`config.mk`:
```
export PLATFORM = ihp-sg13g2
export DESIGN_NAME = serdes_tx_scheduler
export DESIGN_NICKNAME = d
export VERILOG_FILES = /design/src/rtl/serdes_pkg.sv /design/src/rtl/serdes_tx_scheduler_rr_arbiter.sv /design/src/rtl/serdes_tx_scheduler.sv
export SDC_FILE = /design/constraint.sdc
export NUM_CORES = 1
export LEC_CHECK = 0
export ABC_AREA = 1
export BUFFER_PORTS_ARGS = -buffer_cell sg13g2_buf_2
export CAP_MARGIN = 20
export CORE_ASPECT_RATIO = 0.7
export CORE_MARGIN = 20
export CORE_UTILIZATION = 45
export CTS_CLUSTER_SIZE = 5
export DETAILED_ROUTE_END_ITERATION = 12
export GPL_TIMING_DRIVEN = 1
export PLACE_DENSITY = 0.7
export SETUP_SLACK_MARGIN = 0.15
export SYNTH_ARGS = -nofsm -noshare
export SYNTH_HDL_FRONTEND = slang
export SYNTH_SLANG_ARGS = --single-unit
```
`constraint.sdc`:
```
create_clock -name clk -period 1.54 [get_ports clk]
set_input_delay 0.385 -clock clk [delete_from_list [all_inputs] [get_ports clk]]
set_output_delay 0.385 -clock clk [all_outputs]
set_load 0.05 [all_outputs]
```
`src/rtl/serdes_pkg.sv`:
```
// Shared symbol constants, FSM state type and sizing helper for the SERDES tx path.
package serdes_pkg;

   localparam logic [7:0] K28_5 = 8'hBC;   // comma / idle
   localparam logic [7:0] K27_7 = 8'hFB;   // start of packet
   localparam logic [7:0] K29_7 = 8'hFD;   // end of packet
   localparam logic [7:0] K28_0 = 8'h1C;   // payload underrun filler

   typedef enum logic [2:0] {
      IDLE = 3'd0,
      HDR  = 3'd1,
      PAY  = 3'd2,
      EOP  = 3'd3,
      GAP  = 3'd4
   } tx_sched_state_e;

   // Index width for n sources; never narrower than one bit.
   function automatic int idx_width(input int n);
      return (n > 1) ? $clog2(n) : 1;
   endfunction

endpackage

```
`src/rtl/serdes_tx_scheduler_rr_arbiter.sv`:
```
// Combinational round-robin arbiter: first requester at or above ptr, wrapping.
module rr_arbiter
   import serdes_pkg::*;
#(
   parameter  int NUM_SRC = 2,
   localparam int IDX_W   = idx_width(NUM_SRC)
) (
   input  logic [NUM_SRC-1:0] req,
   input  logic [IDX_W-1:0]   ptr,
   output logic [NUM_SRC-1:0] gnt,
   output logic [IDX_W-1:0]   gnt_idx,
   output logic               gnt_valid
);

   logic [IDX_W:0] cand;

   // Walk candidates ptr, ptr+1, ... modulo NUM_SRC; the first requester wins.
   always_comb begin
      gnt       = '0;
      gnt_idx   = '0;
      gnt_valid = 1'b0;
      cand      = '0;
      for (int off = 0; off < NUM_SRC; off++) begin
         cand = {1'b0, ptr} + (IDX_W+1)'(off);
         if (cand >= (IDX_W+1)'(NUM_SRC)) begin
            cand = cand - (IDX_W+1)'(NUM_SRC);
         end
         if (!gnt_valid && req[cand[IDX_W-1:0]]) begin
            gnt_valid                = 1'b1;
            gnt_idx                  = cand[IDX_W-1:0];
            gnt[cand[IDX_W-1:0]]     = 1'b1;
         end
      end
   end

endmodule

```
`src/rtl/serdes_tx_scheduler.sv`:
```
// Symbol-slot transmit scheduler: round-robin packet framing over one serial lane.
//
//   state | meaning
//   IDLE  | emitting commas; may grant a source and emit SOP (K27.7) instead
//   HDR   | emitting the header byte carrying the granted source id
//   PAY   | emitting payload bytes from the granted FIFO (K28.0 when it is empty)
//   EOP   | emitting end of packet (K29.7)
//   GAP   | emitting one mandatory comma before the next grant
module serdes_tx_scheduler
   import serdes_pkg::*;
#(
   parameter  int NUM_SRC          = 2,
   parameter  int BYTES_PER_PACKET = 8,
   parameter  int SYMBOL_CYCLES    = 10,
   localparam int IDX_W            = idx_width(NUM_SRC)
) (
   input  logic                   clk,
   input  logic                   rst_n,
   input  logic                   en,
   input  logic [NUM_SRC-1:0]     src_empty,
   input  logic [NUM_SRC*8-1:0]   src_din,
   output logic [NUM_SRC-1:0]     src_ren,
   output logic [7:0]             sym_data,
   output logic                   sym_k,
   output logic                   slot_start,
   output logic                   busy,
   output logic [IDX_W-1:0]       grant_id,
   output logic                   underrun
);

   localparam int CNT_W = $clog2(SYMBOL_CYCLES);
   localparam int BC_W  = $clog2(BYTES_PER_PACKET + 1);

   localparam logic [CNT_W-1:0] SLOT_LAST = CNT_W'(SYMBOL_CYCLES - 1);
   localparam logic [BC_W-1:0]  BYTE_LAST = BC_W'(BYTES_PER_PACKET - 1);

   localparam logic [2:0] S_IDLE = IDLE;
   localparam logic [2:0] S_HDR  = HDR;
   localparam logic [2:0] S_PAY  = PAY;
   localparam logic [2:0] S_EOP  = EOP;
   localparam logic [2:0] S_GAP  = GAP;

   logic [CNT_W-1:0]   slot_cnt_q,   slot_cnt_d;
   logic [2:0]         state_q,      state_d;
   logic [IDX_W-1:0]   rr_ptr_q,     rr_ptr_d;
   logic [IDX_W-1:0]   grant_id_q,   grant_id_d;
   logic [NUM_SRC-1:0] grant_oh_q,   grant_oh_d;
   logic [BC_W-1:0]    byte_cnt_q,   byte_cnt_d;
   logic [7:0]         sym_data_q,   sym_data_d;
   logic               sym_k_q,      sym_k_d;
   logic               slot_start_q, slot_start_d;
   logic [NUM_SRC-1:0] src_ren_q,    src_ren_d;
   logic               busy_q,       busy_d;
   logic               underrun_q,   underrun_d;

   logic               decision;
   logic               granted_empty;
   logic [7:0]         pay_byte;
   logic [NUM_SRC-1:0] arb_gnt;
   logic [IDX_W-1:0]   arb_idx;
   logic               arb_valid;

   rr_arbiter #(
      .NUM_SRC (NUM_SRC)
   ) u_arb (
      .req       (~src_empty),
      .ptr       (rr_ptr_q),
      .gnt       (arb_gnt),
      .gnt_idx   (arb_idx),
      .gnt_valid (arb_valid)
   );

   // Decision point, and the granted FIFO's flag/head byte selected by the stored one-hot grant.
   always_comb begin
      decision      = (slot_cnt_q == SLOT_LAST);
      granted_empty = |(src_empty & grant_oh_q);
      pay_byte      = '0;
      for (int i = 0; i < NUM_SRC; i++) begin
         if (grant_oh_q[i]) begin
            pay_byte = pay_byte | src_din[i*8 +: 8];
         end
      end
   end

   // Slot pacing and per-slot packet framing decisions.
   always_comb begin
      slot_cnt_d   = decision ? '0 : slot_cnt_q + CNT_W'(1);
      state_d      = state_q;
      rr_ptr_d     = rr_ptr_q;
      grant_id_d   = grant_id_q;
      grant_oh_d   = grant_oh_q;
      byte_cnt_d   = byte_cnt_q;
      sym_data_d   = sym_data_q;
      sym_k_d      = sym_k_q;
      busy_d       = busy_q;
      slot_start_d = 1'b0;
      src_ren_d    = '0;
      underrun_d   = 1'b0;
      if (decision) begin
         slot_start_d = 1'b1;
         case (state_q)
            S_IDLE: begin
               sym_data_d = K28_5;
               sym_k_d    = 1'b1;
               busy_d     = 1'b0;
               if (en && arb_valid) begin
                  // SOP goes out in this very slot, replacing the comma.
                  sym_data_d = K27_7;
                  busy_d     = 1'b1;
                  grant_id_d = arb_idx;
                  grant_oh_d = arb_gnt;
                  rr_ptr_d   = (arb_idx == IDX_W'(NUM_SRC - 1)) ? '0 : arb_idx + IDX_W'(1);
                  state_d    = S_HDR;
               end
            end
            S_HDR: begin
               sym_data_d = 8'(grant_id_q);
               sym_k_d    = 1'b0;
               busy_d     = 1'b1;
               byte_cnt_d = '0;
               state_d    = S_PAY;
            end
            S_PAY: begin
               busy_d = 1'b1;
               if (!granted_empty) begin
                  sym_data_d = pay_byte;
                  sym_k_d    = 1'b0;
                  src_ren_d  = grant_oh_q;
                  byte_cnt_d = byte_cnt_q + BC_W'(1);
                  if (byte_cnt_q == BYTE_LAST) begin
                     state_d = S_EOP;
                  end
               end else begin
                  // Stall the packet with a filler symbol; the byte count does not advance.
                  sym_data_d = K28_0;
                  sym_k_d    = 1'b1;
                  underrun_d = 1'b1;
               end
            end
            S_EOP: begin
               sym_data_d = K29_7;
               sym_k_d    = 1'b1;
               busy_d     = 1'b1;
               state_d    = S_GAP;
            end
            S_GAP: begin
               sym_data_d = K28_5;
               sym_k_d    = 1'b1;
               busy_d     = 1'b0;
               state_d    = S_IDLE;
            end
            default: begin
               sym_data_d = K28_5;
               sym_k_d    = 1'b1;
               busy_d     = 1'b0;
               state_d    = S_IDLE;
            end
         endcase
      end
   end

   // State and output registers; reset drops any partial packet and idles on commas.
   always_ff @(posedge clk or negedge rst_n) begin
      if (!rst_n) begin
         slot_cnt_q   <= '0;
         state_q      <= S_IDLE;
         rr_ptr_q     <= '0;
         grant_id_q   <= '0;
         grant_oh_q   <= '0;
         byte_cnt_q   <= '0;
         sym_data_q   <= K28_5;
         sym_k_q      <= 1'b1;
         slot_start_q <= 1'b0;
         src_ren_q    <= '0;
         busy_q       <= 1'b0;
         underrun_q   <= 1'b0;
      end else begin
         slot_cnt_q   <= slot_cnt_d;
         state_q      <= state_d;
         rr_ptr_q     <= rr_ptr_d;
         grant_id_q   <= grant_id_d;
         grant_oh_q   <= grant_oh_d;
         byte_cnt_q   <= byte_cnt_d;
         sym_data_q   <= sym_data_d;
         sym_k_q      <= sym_k_d;
         slot_start_q <= slot_start_d;
         src_ren_q    <= src_ren_d;
         busy_q       <= busy_d;
         underrun_q   <= underrun_d;
      end
   end

   assign sym_data   = sym_data_q;
   assign sym_k      = sym_k_q;
   assign slot_start = slot_start_q;
   assign src_ren    = src_ren_q;
   assign busy       = busy_q;
   assign grant_id   = grant_id_q;
   assign underrun   = underrun_q;

endmodule

```
# Word-level counts from Yosys, hierarchy flattened
# Cells that the tools add are included.
# word_totals
regBits	29
mem_bits_rw	0
wordCells	87
input_bits	21
latch_bits	0
memories	0
output_inout_bits	15
rom_bits	0
# classes
n_reduce_logical	12
mul	0
shift	0
addsub	6
bitwise_logic	4
eq_ne	8
n_div	0
magnitude_cmp	6
muxes	39
# ops
operator	n
one-hot mux 8 bit (4 select lines)	1
two-way mux 8 bit	3
two-way mux 1 bit	18
one-hot mux 3 bit (4 select lines)	1
two-way mux 2 bit	5
two-way mux 3 bit	3
adder 4 x 1 -> 4 bit (second input constant)	2
two-way mux 4 bit	2
bitwise OR 8 bit	1
one-hot mux 4 bit (2 select lines)	1
two-way mux 7 bit	1
== test 3 x 2 -> 1 bit (second input constant)	2
inequality test 2 bit (second input constant)	3
AND reduction 3 bit	2
== test 4 x 3 -> 1 bit (second input constant)	1
== test 4 bit (second input constant)	1
logical AND 1 bit	4
< comparator 1 x 2 -> 1 bit (second input constant)	2
one-hot mux 1 bit (2 select lines)	2
AND reduction 4 bit	1
== test 3 x 1 -> 1 bit (second input constant)	1
zero test 3 bit	1
OR reduction 3 bit	1
adder 1 x 1 -> 2 bit (second input constant)	1
other kinds (12)	15

# Depth between registers and ports, before layout
# Gate-level depths: netlist (run 1).
# logic_depth
depth_word	11
depth_mapped	9

# By module
# From an unflattened synthesis (run 1), not the netlist that was laid out.
# unflattened
cells_unflattened	181
area_unflattened_um2	2808.6
# by_module_without_submodules
mod	cells_per_inst	n_inst	area_per_inst_um2	seq_area_each_um2
serdes_tx_scheduler	174	1	2746.9	1420.7
rr_arbiter	7	1	61.7	0.0

# Worst setup path after synthesis (run 1)
# OpenSTA, ideal clock, no wires.
# synth_path
kind	reg2reg
startpoint	register, netlist name grant_id
endpoint	register byte_cnt_q[1]
arrival_ps	911
setup_time_ps	120
required_ps	1420
setup_slack_ps	509
stages_incl_launch_ff	10
path_cell_list	dfrbpq_1 > buf_8 > nand2_2 > nand2_1 > inv_1 > nor2_2 > nor3_2 > inv_2 > nand2_1 > nand2_1
# synth_lines
element	line_no	text
to (signal assigned)	serdes_tx_scheduler.sv:183	byte_cnt_q <= byte_cnt_d;
to (decl)	serdes_tx_scheduler.sv:48	logic [BC_W-1:0] byte_cnt_q, byte_cnt_d;

# Final worst setup path (run 1)
# layout_path
startpoint	register state_q[1]
endpoint	register sym_data_q[1], in the netlist sym_data[1]
# layout_via
elab_chain_len	2
word_cells_on_any_way	5
# layout_lines
element	line_no	text
from (decl)	serdes_tx_scheduler.sv:44	logic [2:0] state_q, state_d;
from (signal assigned)	serdes_tx_scheduler.sv:179	state_q <= state_d;
== test 3 x 2 -> 1 bit, or another cell as far along	serdes_tx_scheduler.sv:101	case (state_q)
one-hot mux 8 bit (4 select lines) (*)	serdes_tx_scheduler.sv:101	
to (signal assigned)	serdes_tx_scheduler.sv:184	sym_data_q <= sym_data_d;
to (decl)	serdes_tx_scheduler.sv:49	logic [7:0] sym_data_q, sym_data_d;
# Every way passes the cells marked *; elsewhere a longest branch is shown, timed or not.
# A chain may end at the register's enable or synchronous reset.

==> run_results.csv, run 1 <==
group,metric,value,unit
synth,ys_ff_latch,28,
worst_setup_path,crit_arrival,1190,ps
power_and_ir_drop,p_leak,0.170,uW
power_and_ir_drop,cellPowerDensity,555,mW/mm^2
worst_setup_path,required,1620,ps
power_and_ir_drop,vdd_drop_max,5.77,mV
finish,design_area,0.00304,sq mm
synth,synth_commonest_cells,"nand2_1, dfrbpq_1, inv_1, nand3_1, nor2_1",
finish,areaGrowthSynthToFinish,14.1,%
grt,grt_antenna_before_repair,0,
drt,wl_per_cell,21.1,um
placed_design,dp.final_hpwl,3840,um
timing,fin_ws,430,ps
synth,synthCells,179,
clock_tree,cts_buffer_depth,2,
clock_tree,clockRootBuffer,"buf_4",
floorplanning,coreArea,0.00554,sq mm
floorplanning,dieArea,0.0138,sq mm
finish,diodes,0,
floorplanning,start_util,0.480,
worst_setup_path,cpPeakStageDelay,190,ps
clock_tree,clock_latency,200,ps
clock_tree,h-tree-depth,2,
synth,yosysTopAreaCell,"dfrbpq_1",
synth,synth_area_leaders,"dfrbpq_1, nand2_1, nand3_1, nor2_1, inv_1",
timing,drv_fanout,0,
floorplanning,io_pins,36,
timing,max_freq,0.901,GHz
worst_setup_path,crit_family,"simple AND/OR/NAND/NOR gates",
power_and_ir_drop,power,1690,uW
job,maxCapViolCount,0,
placed_design,gp_congestion,0.519,
clock_tree,cts_hold_buf,0,
placed_design,port_buffers,35,
grt,grt_max_degree,9,
drt,vias_per_cell,5.46,
drt,ant_nets,0,
finish,num-nets-final,249,
worst_setup_path,cp_num_buf_inv,2,
synth,seq_area_frac_synth,0.516,
drt,vias,1235,
clock_tree,cts_tree,"built",
timing,min_period,1110,ps
worst_setup_path,startpoint_type,"register",
clock_tree,path_clk_slew,50,ps
synth,synth_area_per_cell,14.9,sq um
timing,drv_slew,0,
placed_design,pre_cts_slack,321,ps
synth,yosysMostFrequentCell,"nand2_1",
floorplanning,dieWidth,132,um
timing,fin_tns_setup,0,ps
floorplanning,rows,16,
drt,wl,4780,um
grt,grt_pass1_wl,8010,um
timing,tightestPinTransition,263,ps
synth,synth_cell_type_count,22,
grt,grt_use_total,0.0513,
outcome,outcome,"complete, no violations",
clock_tree,cts_sinks,28,
drt,drtIter0Drc,92,
worst_setup_path,critPathMaxFanout,8,
worst_setup_path,crit_slowest_cell,"dfrbpq_1",
finish,drive_gt1_frac,0.212,
timing,finalSetupViolCount,0,
finish,final_core_util,0.547,
floorplanning,die_h,104,um
hold_path,hp-class,"reg -> reg",
timing,max_slew_margin,0.895,
grt,grt_pass1_vias,1312,
synth,syn_nets,200,
drt,drc,0,
timing,rsz0062_at_grt,"false",
synth,yosys_warnings,1,
timing,hold_violations,0,
synth,netlist.area_leader.share,0.516,
synth,synth_area,0.00266,sq mm
synth,synth-main-ff-cell,"dfrbpq_1",
worst_setup_path,critPathKind,"reg -> reg",
grt,overflow,0,
timing,fin_skew,4.34,ps
drt,first_pass_iters,4,
placed_design,placedInstanceArea,0.00295,sq mm
floorplanning,tap_cells,0,
worst_setup_path,cp_cell_sequence,"buf_1, inv_1, nor3_1, nand2_1, nor3_1, nand2_1, nand3_1",
timing,period_share,0.721,
worst_setup_path,crit_path_end_kind,"register",
clock_tree,numCtsBuffers,5,
## sequential cells by signal (all words and copies together) (netlist names)
register and flops:
slot_cnt_q 4, sym_k 1, rr_ptr_q 1, state_q 3
byte_cnt_q 4, sym_data 8, underrun 1, grant_id 1
grant_oh_q 1, src_ren 2, slot_start 1, busy 1
## kinds of logic (layout without fill, tap and decap cells)
family	count (synthesis)	after routing	synth area share
AND/OR/NAND/NOR	98	98	0.307
buffers and inverters	30	77	0.0907
XOR/XNOR	3	3	0.0164
flip-flops	28	28	0.516
AO/OA/AOI/OAI	20	20	0.0702
## what timing repair did
item | in CTS | in global routing
resized for setup | 0 | 0
setup buffers | 0 | 2
endpoints found under the setup margin | 0 | 2
endpoints found under the hold margin | 0 | 0
## through the flow
stage / cells / hold WS (ps)
after floorplan: 179 / 249
after global placement: 219 / 262
after detailed placement: 219 / 265
after CTS: 224 / 279
after global routing: 226 / 297
final: 226 / 273
## cells in the final DEF, fill, tap and decap left out, drive strengths merged
cell and count:
a22oi 3, xnor2 2, inv 24, a21oi 12, and3 1, nand2 40
nand3b 2, dfrbpq 28, buf 53, o21ai 5, nand2b 4, xor2 1
nor3 8, nand3 18, nor2 22, nor2b 3
## layout make-up
| type | instances | area [sq um] |
|---|---|---|
| clock buffer | 5 | 72.6 |
| sequential | 28 | 1370 |
| multi-input combinational | 121 | 1050 |
| fill | 328 | 2510 |
| inverter | 24 | 132 |
| timing repair buffer | 48 | 412 |
## report_power, final
part           total, uW  internal [uW]  switching, uW
Combinational        348            116            231
Clock                266            120            146
Sequential          1070           1050           20.8
Total               1690           1290            398
## path summary, 6_finish.rpt
kind / to / slack, ps / start / depth (start not counted)
max: sym_data[1] / 430 / state_q[1] / 7
max in group asynchronous: sym_data[1] / 820 / rst_n / 2
max reg2reg: sym_data[1] / 430 / state_q[1] / 7
min in group asynchronous: sym_data[2] / 420 / rst_n / 1
min: slot_cnt_q[0] / 270 / slot_cnt_q[0] / 1
min reg2reg: slot_cnt_q[0] / 270 / slot_cnt_q[0] / 1
## routing by layer
metal	global-route usage	wire, um	vias up
Metal1	-	-	688
Metal2	0.122	2350	541
Metal3	0.0880	2410	6
Metal4	0	16	0
Metal5	0	0	-
Note: power is estimated with default switching activity, not from simulation.
==> run 2: changes to the inputs <==
--- a/config.mk
+++ b/config.mk
@@ -5,7 +5,7 @@
 export SDC_FILE = /design/constraint.sdc
 export NUM_CORES = 1
 export LEC_CHECK = 0
-export ABC_AREA = 1
+export ABC_AREA = 0
 export BUFFER_PORTS_ARGS = -buffer_cell sg13g2_buf_2
 export CAP_MARGIN = 20
 export CORE_ASPECT_RATIO = 0.7
@@ -14,7 +14,7 @@
 export CTS_CLUSTER_SIZE = 5
 export DETAILED_ROUTE_END_ITERATION = 12
 export GPL_TIMING_DRIVEN = 1
-export PLACE_DENSITY = 0.7
+export PLACE_DENSITY = 0.73
 export SETUP_SLACK_MARGIN = 0.15
 export SYNTH_ARGS = -nofsm -noshare
 export SYNTH_HDL_FRONTEND = slang
==> constraint.sdc (replaced) <==
create_clock -name clk -period 0.9 [get_ports clk]
set_input_delay 0.225 -clock clk [delete_from_list [all_inputs] [get_ports clk]]
set_output_delay 0.225 -clock clk [all_outputs]
set_load 0.05 [all_outputs]
==> run_results.csv, run 2 <==
group,metric,value,unit
floorplanning,dieArea,0.0137,sq mm
power_and_ir_drop,switching_share,0.172,
synth,seq_area_frac_synth,0.516,
synth,synth_cell_type_count,28,
drt,drtIter0Drc,69,
synth,synth-main-ff-cell,"dfrbpq_1",
grt,overflow,0,
finish,num-nets-final,271,
synth,ys_ff_latch,28,
grt,grt_use_total,0.0639,
timing,drv_fanout,0,
worst_setup_path,critPathKind,"reg -> reg",
power_and_ir_drop,pwr-share-clk,0.194,
power_and_ir_drop,p_leak,0.136,uW
clock_tree,cts_tree,"built",
outcome,violations,"negative setup slack",
clock_tree,cts_hold_buf,0,
placed_design,dp.final_hpwl,4760,um
placed_design,placedInstanceArea,0.00322,sq mm
drt,wl,6300,um
finish,design_area,0.00387,sq mm
timing,tightestPinTransition,196,ps
worst_setup_path,crit_path_end_kind,"register",
drt,drt-metal2-wl,3240,um
power_and_ir_drop,power_switching,437,uW
clock_tree,path_clk_slew,50,ps
drt,vias_per_cell,6.04,
drt,ant_nets,0,
placed_design,placedCellCount,224,
clock_tree,h-tree-depth,2,
synth,syn_nets,178,
finish,fin_cells,250,
floorplanning,coreArea,0.00552,sq mm
placed_design,gp_congestion,0.549,
worst_setup_path,startpoint_type,"register",
worst_setup_path,crit_arrival,1050,ps
timing,fin_skew,5.89,ps
grt,grt_max_degree,9,
drt,dr_wl_metal3,2890,um
floorplanning,rows,16,
power_and_ir_drop,cellPowerDensity,655,mW/mm^2
drt,drc,0,
clock_tree,cts_sinks,28,
clock_tree,clock_latency,200,ps
finish,drive_gt1_frac,0.404,
drt,wl_per_cell,25.2,um
hold_path,hp-class,"in -> async",
synth,yosys_warnings,1,
clock_tree,cts_buffer_depth,2,
worst_setup_path,required,990,ps
synth,yosysMostFrequentCell,"dfrbpq_1",
grt,grt_pass1_wl,9910,um
job,maxCapViolCount,0,
worst_setup_path,critPathMaxFanout,4,
timing,max_freq,1.04,GHz
synth,yosysTopAreaCell,"dfrbpq_1",
finish,final_cell_mix,"buf_1, buf_2, buf_8",
outcome,outcome,"finished, violations left",
timing,fin_ws,-62.2,ps
floorplanning,start_util,0.482,
timing,max_slew_margin,0.922,
drt,wl_metal4,173,um
placed_design,port_buffers,35,
finish,final_common_cell,"buf_1",
floorplanning,tap_cells,0,
power_and_ir_drop,combinationalPowerShare,0.130,
synth,netlist.area_leader.share,0.516,
drt,first_pass_iters,4,
clock_tree,clockRootBuffer,"buf_4",
grt,grt_antenna_before_repair,0,
clock_tree,numCtsBuffers,5,
grt,grt_pass1_vias,1537,
synth,synth_area,0.00266,sq mm
floorplanning,io_pins,36,
timing,drv_slew,0,
drt,vias,1510,
finish,areaGrowthSynthToFinish,45.6,%
synth,synth_commonest_cells,"dfrbpq_1, inv_1, a21oi_1, a22oi_1, o21ai_1",
synth,synth_area_leaders,"dfrbpq_1, a22oi_1, a21oi_1, o21ai_1, buf_8",
floorplanning,dieWidth,132,um
power_and_ir_drop,internal-power,2100,uW
finish,diodes,0,
finish,largest_reg_flops,8,
power_and_ir_drop,seqPwrFrac,0.676,
timing,period_share,1.07,
floorplanning,die_h,104,um
synth,synthCells,157,
finish,final_core_util,0.701,
timing,finalSetupViolCount,17,
synth,synth_area_per_cell,16.9,sq um
timing,hold_violations,0,
timing,rsz0062_at_grt,"true",
timing,min_period,962,ps
power_and_ir_drop,vdd_drop_max,9.38,mV
run 2: cell types whose count changed after synthesis, moves of 5 or more:
cell / change
nor3_1: -6
nor2_1: -13
o21ai_1: +6
nand3_1: -12
nand2_1: -29
a22oi_1: +10
inv_1: -6
and2_1: +5
run 2: worst max-delay path, cell delays in order, from the launching register on:
cell	delay [ps]
dfrbpq_2	190
nand2b_2	120
or3_1	230
nor2_2	130
mux2_1	190
run 2: final timing paths:
path                                     from       endpoint  slack, ps  cells after the start
worst min register to register           busy           busy        320                      2
max in group asynchronous               rst_n    sym_data[4]        410                      2
worst max register to register  slot_cnt_q[1]       rr_ptr_q        -60                      4
min in group clk                   src_din[3]    sym_data[3]        320                      4
worst min-delay path                    rst_n  byte_cnt_q[1]        270                      1
worst max-delay path            slot_cnt_q[1]       rr_ptr_q        -60                      4
run 2: logic make-up (layout without fill, tap and decap cells):
group | count (synthesis) | count (layout) | share of synthesized area
buffers and inverters | 27 | 120 | 0.0956
AOI/OAI and AO/OA | 46 | 46 | 0.178
DFF | 28 | 28 | 0.516
xor gates and xnor gates | 2 | 2 | 0.0109
muxes | 3 | 3 | 0.0205
and+or+nand+nor | 51 | 51 | 0.178
run 2: power by group through the flow:
stage	Clock, uW	Combinational, uW	Sequential [uW]
3_5_place_dp	0	269	1730
6_report	490	329	1710
5_1_grt	552	350	1710
3_3_place_gp	0	261	1720
4_1_cts	506	318	1710
2_1_floorplan	0	115	1760
run 2: repair_timing:
| item | in CTS | in global routing |
|---|---|---|
| setup buffers | 10 | 9 |
| pin swaps | 13 | 9 |
| setup endpoints to repair | 37 | 40 |
| resized for setup | 55 | 25 |
run 2: layout make-up:
cell class	instances	area, sq um
timing repair buffer	95	1160
fill	264	1650
multi-input combinational	102	1110
sequential	28	1400
clock buffer	7	87.1
inverter	18	122
run 2: metrics by stage:
step                      total power, uW  TNS [ps]  hold WS (ps)  setup slack [ps]
after CTS                            2530      -243           277             -42.2
after global routing                 2610     -1240           280              -116
final                                2530      -472           273             -62.2
after global placement               1980      -677           278             -70.0
after floorplan                      1870      -667           263             -98.8
after detailed placement             1990     -1430           279              -129
run 2: routing by layer:
layer,GRT usage,share of wire,vias to the layer above
Metal1,-,-,750
Metal2,0.161,0.51,725
Metal3,0.102,0.46,35
Metal4,0,0.027,0
Metal5,0,0,-
==> run 3: changes to the inputs <==
--- a/config.mk
+++ b/config.mk
@@ -8,13 +8,12 @@
 export ABC_AREA = 0
 export BUFFER_PORTS_ARGS = -buffer_cell sg13g2_buf_2
 export CAP_MARGIN = 20
-export CORE_ASPECT_RATIO = 0.7
 export CORE_MARGIN = 20
-export CORE_UTILIZATION = 45
+export CORE_UTILIZATION = 49
 export CTS_CLUSTER_SIZE = 5
 export DETAILED_ROUTE_END_ITERATION = 12
 export GPL_TIMING_DRIVEN = 1
-export PLACE_DENSITY = 0.73
+export PLACE_DENSITY = 0.78
 export SETUP_SLACK_MARGIN = 0.15
 export SYNTH_ARGS = -nofsm -noshare
 export SYNTH_HDL_FRONTEND = slang
==> run_results.csv, run 3 (synthesis gave the netlist of run 2 again) <==
group,metric,value,unit
worst_setup_path,r2r_end,"grant_id",
clock_tree,path_clk_slew,50,ps
timing,period_share,1.08,
worst_setup_path,cp_num_buf_inv,0,
grt,grt_pass1_vias,1470,
floorplanning,io_pins,36,
finish,diodes,0,
worst_setup_path,crit_path_end,"grant_id",
power_and_ir_drop,power,2510,uW
finish,final_core_util,0.774,
drt,vias_per_cell,5.94,
timing,finalSetupViolCount,16,
timing,hold_violations,0,
drt,wl_per_cell,25.7,um
outcome,outcome,"finished, violations left",
clock_tree,cts_buffer_depth,2,
floorplanning,dieArea,0.0129,sq mm
grt,grt_pass1_wl,9500,um
clock_tree,cts_hold_buf,0,
grt,grt_antenna_before_repair,0,
clock_tree,clockRootBuffer,"buf_4",
worst_setup_path,path_depth,4,
hold_path,hp-class,"in -> async",
clock_tree,numCtsBuffers,5,
finish,num-nets-final,275,
timing,fin_skew,3.92,ps
finish,final_cell_mix,"buf_1, buf_2, dfrbpq_1",
drt,wl,6520,um
drt,vias,1509,
finish,seqCellArea,0.00139,sq mm
floorplanning,coreArea,0.00500,sq mm
grt,overflow,0,
drt,drt-metal2-wl,3630,um
finish,fillers,194,
clock_tree,clock_latency,200,ps
timing,fin_tns_setup,-582,ps
outcome,violations,"negative setup slack",
drt,first_pass_iters,4,
placed_design,dp.final_hpwl,4710,um
finish,multi_input_area,0.00109,sq mm
worst_setup_path,reg2reg_from,"slot_cnt_q[1]",
floorplanning,dieWidth,114,um
floorplanning,die_h,114,um
timing,rsz0062_at_grt,"true",
placed_design,gp_congestion,0.518,
timing,drv_fanout,0,
timing,fin_ws,-75.6,ps
placed_design,port_buffers,35,
floorplanning,tap_cells,0,
clock_tree,cts_sinks,28,
worst_setup_path,crit_slowest_cell,"or3_1",
clock_tree,cts_tree,"built",
placed_design,pre_cts_slack,-131,ps
drt,ant_nets,0,
drt,drc,0,
power_and_ir_drop,vdd_drop_max,6.44,mV
worst_setup_path,crit_arrival,1060,ps
grt,grt_max_degree,9,
worst_setup_path,required,980,ps
worst_setup_path,crit_family,"simple AND/OR/NAND/NOR gates",
timing,max_slew_margin,0.924,
drt,wl_metal4,486,um
worst_setup_path,critPathMaxFanout,4,
floorplanning,rows,18,
drt,dr_wl_metal3,2400,um
finish,largest_reg_flops,8,
job,maxCapViolCount,0,
drt,drtIter0Drc,89,
timing,tightestPinTransition,192,ps
clock_tree,h-tree-depth,2,
finish,areaGrowthSynthToFinish,45.6,%
worst_setup_path,cpPeakStageDelay,210,ps
worst_setup_path,r2r_setup_slack,-80,ps
worst_setup_path,critPathKind,"reg -> reg",
worst_setup_path,startpoint_type,"register",
timing,min_period,976,ps
finish,final_common_cell,"buf_1",
worst_setup_path,cp_cell_sequence,"nand2b_2, or3_1, nor2_2, mux2_1",
power_and_ir_drop,cellPowerDensity,649,mW/mm^2
timing,drv_slew,0,
worst_setup_path,crit_path_end_kind,"register",
power_and_ir_drop,p_leak,0.107,uW
worst_setup_path,setup.worst_path.start,"slot_cnt_q[1]",
worst_setup_path,reg2reg_depth,4,
finish,drive_gt1_frac,0.354,
floorplanning,start_util,0.532,
timing,max_freq,1.03,GHz
grt,grt_use_total,0.0691,
run 3: layout make-up:
cell class / count / share of cell area
clock buffer: 7 / 0.0225
timing repair buffer: 99 / 0.303
sequential: 28 / 0.360
inverter: 18 / 0.0333
multi-input combinational: 102 / 0.281
run 3: report_power, final:
group	internal [uW]	switching, uW	total [uW]
clock	231	255	486
combinational	158	152	310
sequential	1700	18.4	1710
total	2080	426	2510
run 3: worst min-delay path by stage:
stage,from,end
global route,rst_n,sym_data[2]
global placement,sym_data[7],sym_data[7]
CTS,rst_n,sym_data[2]
finish,rst_n,rr_ptr_q
floorplan,sym_data[5],sym_data[5]
detailed placement,sym_data[5],sym_data[5]
run 3: repair_timing:
| action | in CTS | in global routing |
|---|---|---|
| gates resized for setup | 46 | 26 |
| pin swaps | 10 | 6 |
| endpoints found under the hold margin | 0 | 0 |
| setup endpoints to repair | 38 | 39 |
| setup buffers | 14 | 7 |
run 3: metrics by stage:
stage                     cell area [sq um]  hold slack, ps  instances
final                                  3870             286        254
after global routing                   3870             282        254
after CTS                              3680             279        247
after floorplan                        2700             263        157
after global placement                 3190             278        226
after detailed placement               3190             281        226
run 3: per-layer routing:
metal   global-route usage  vias to the layer above  share of wire
Metal4             0.00341                        0          0.075
Metal5                   0                        -              0
Metal1                   -                      763              -
Metal3              0.0895                       76           0.37
Metal2               0.198                      670           0.56
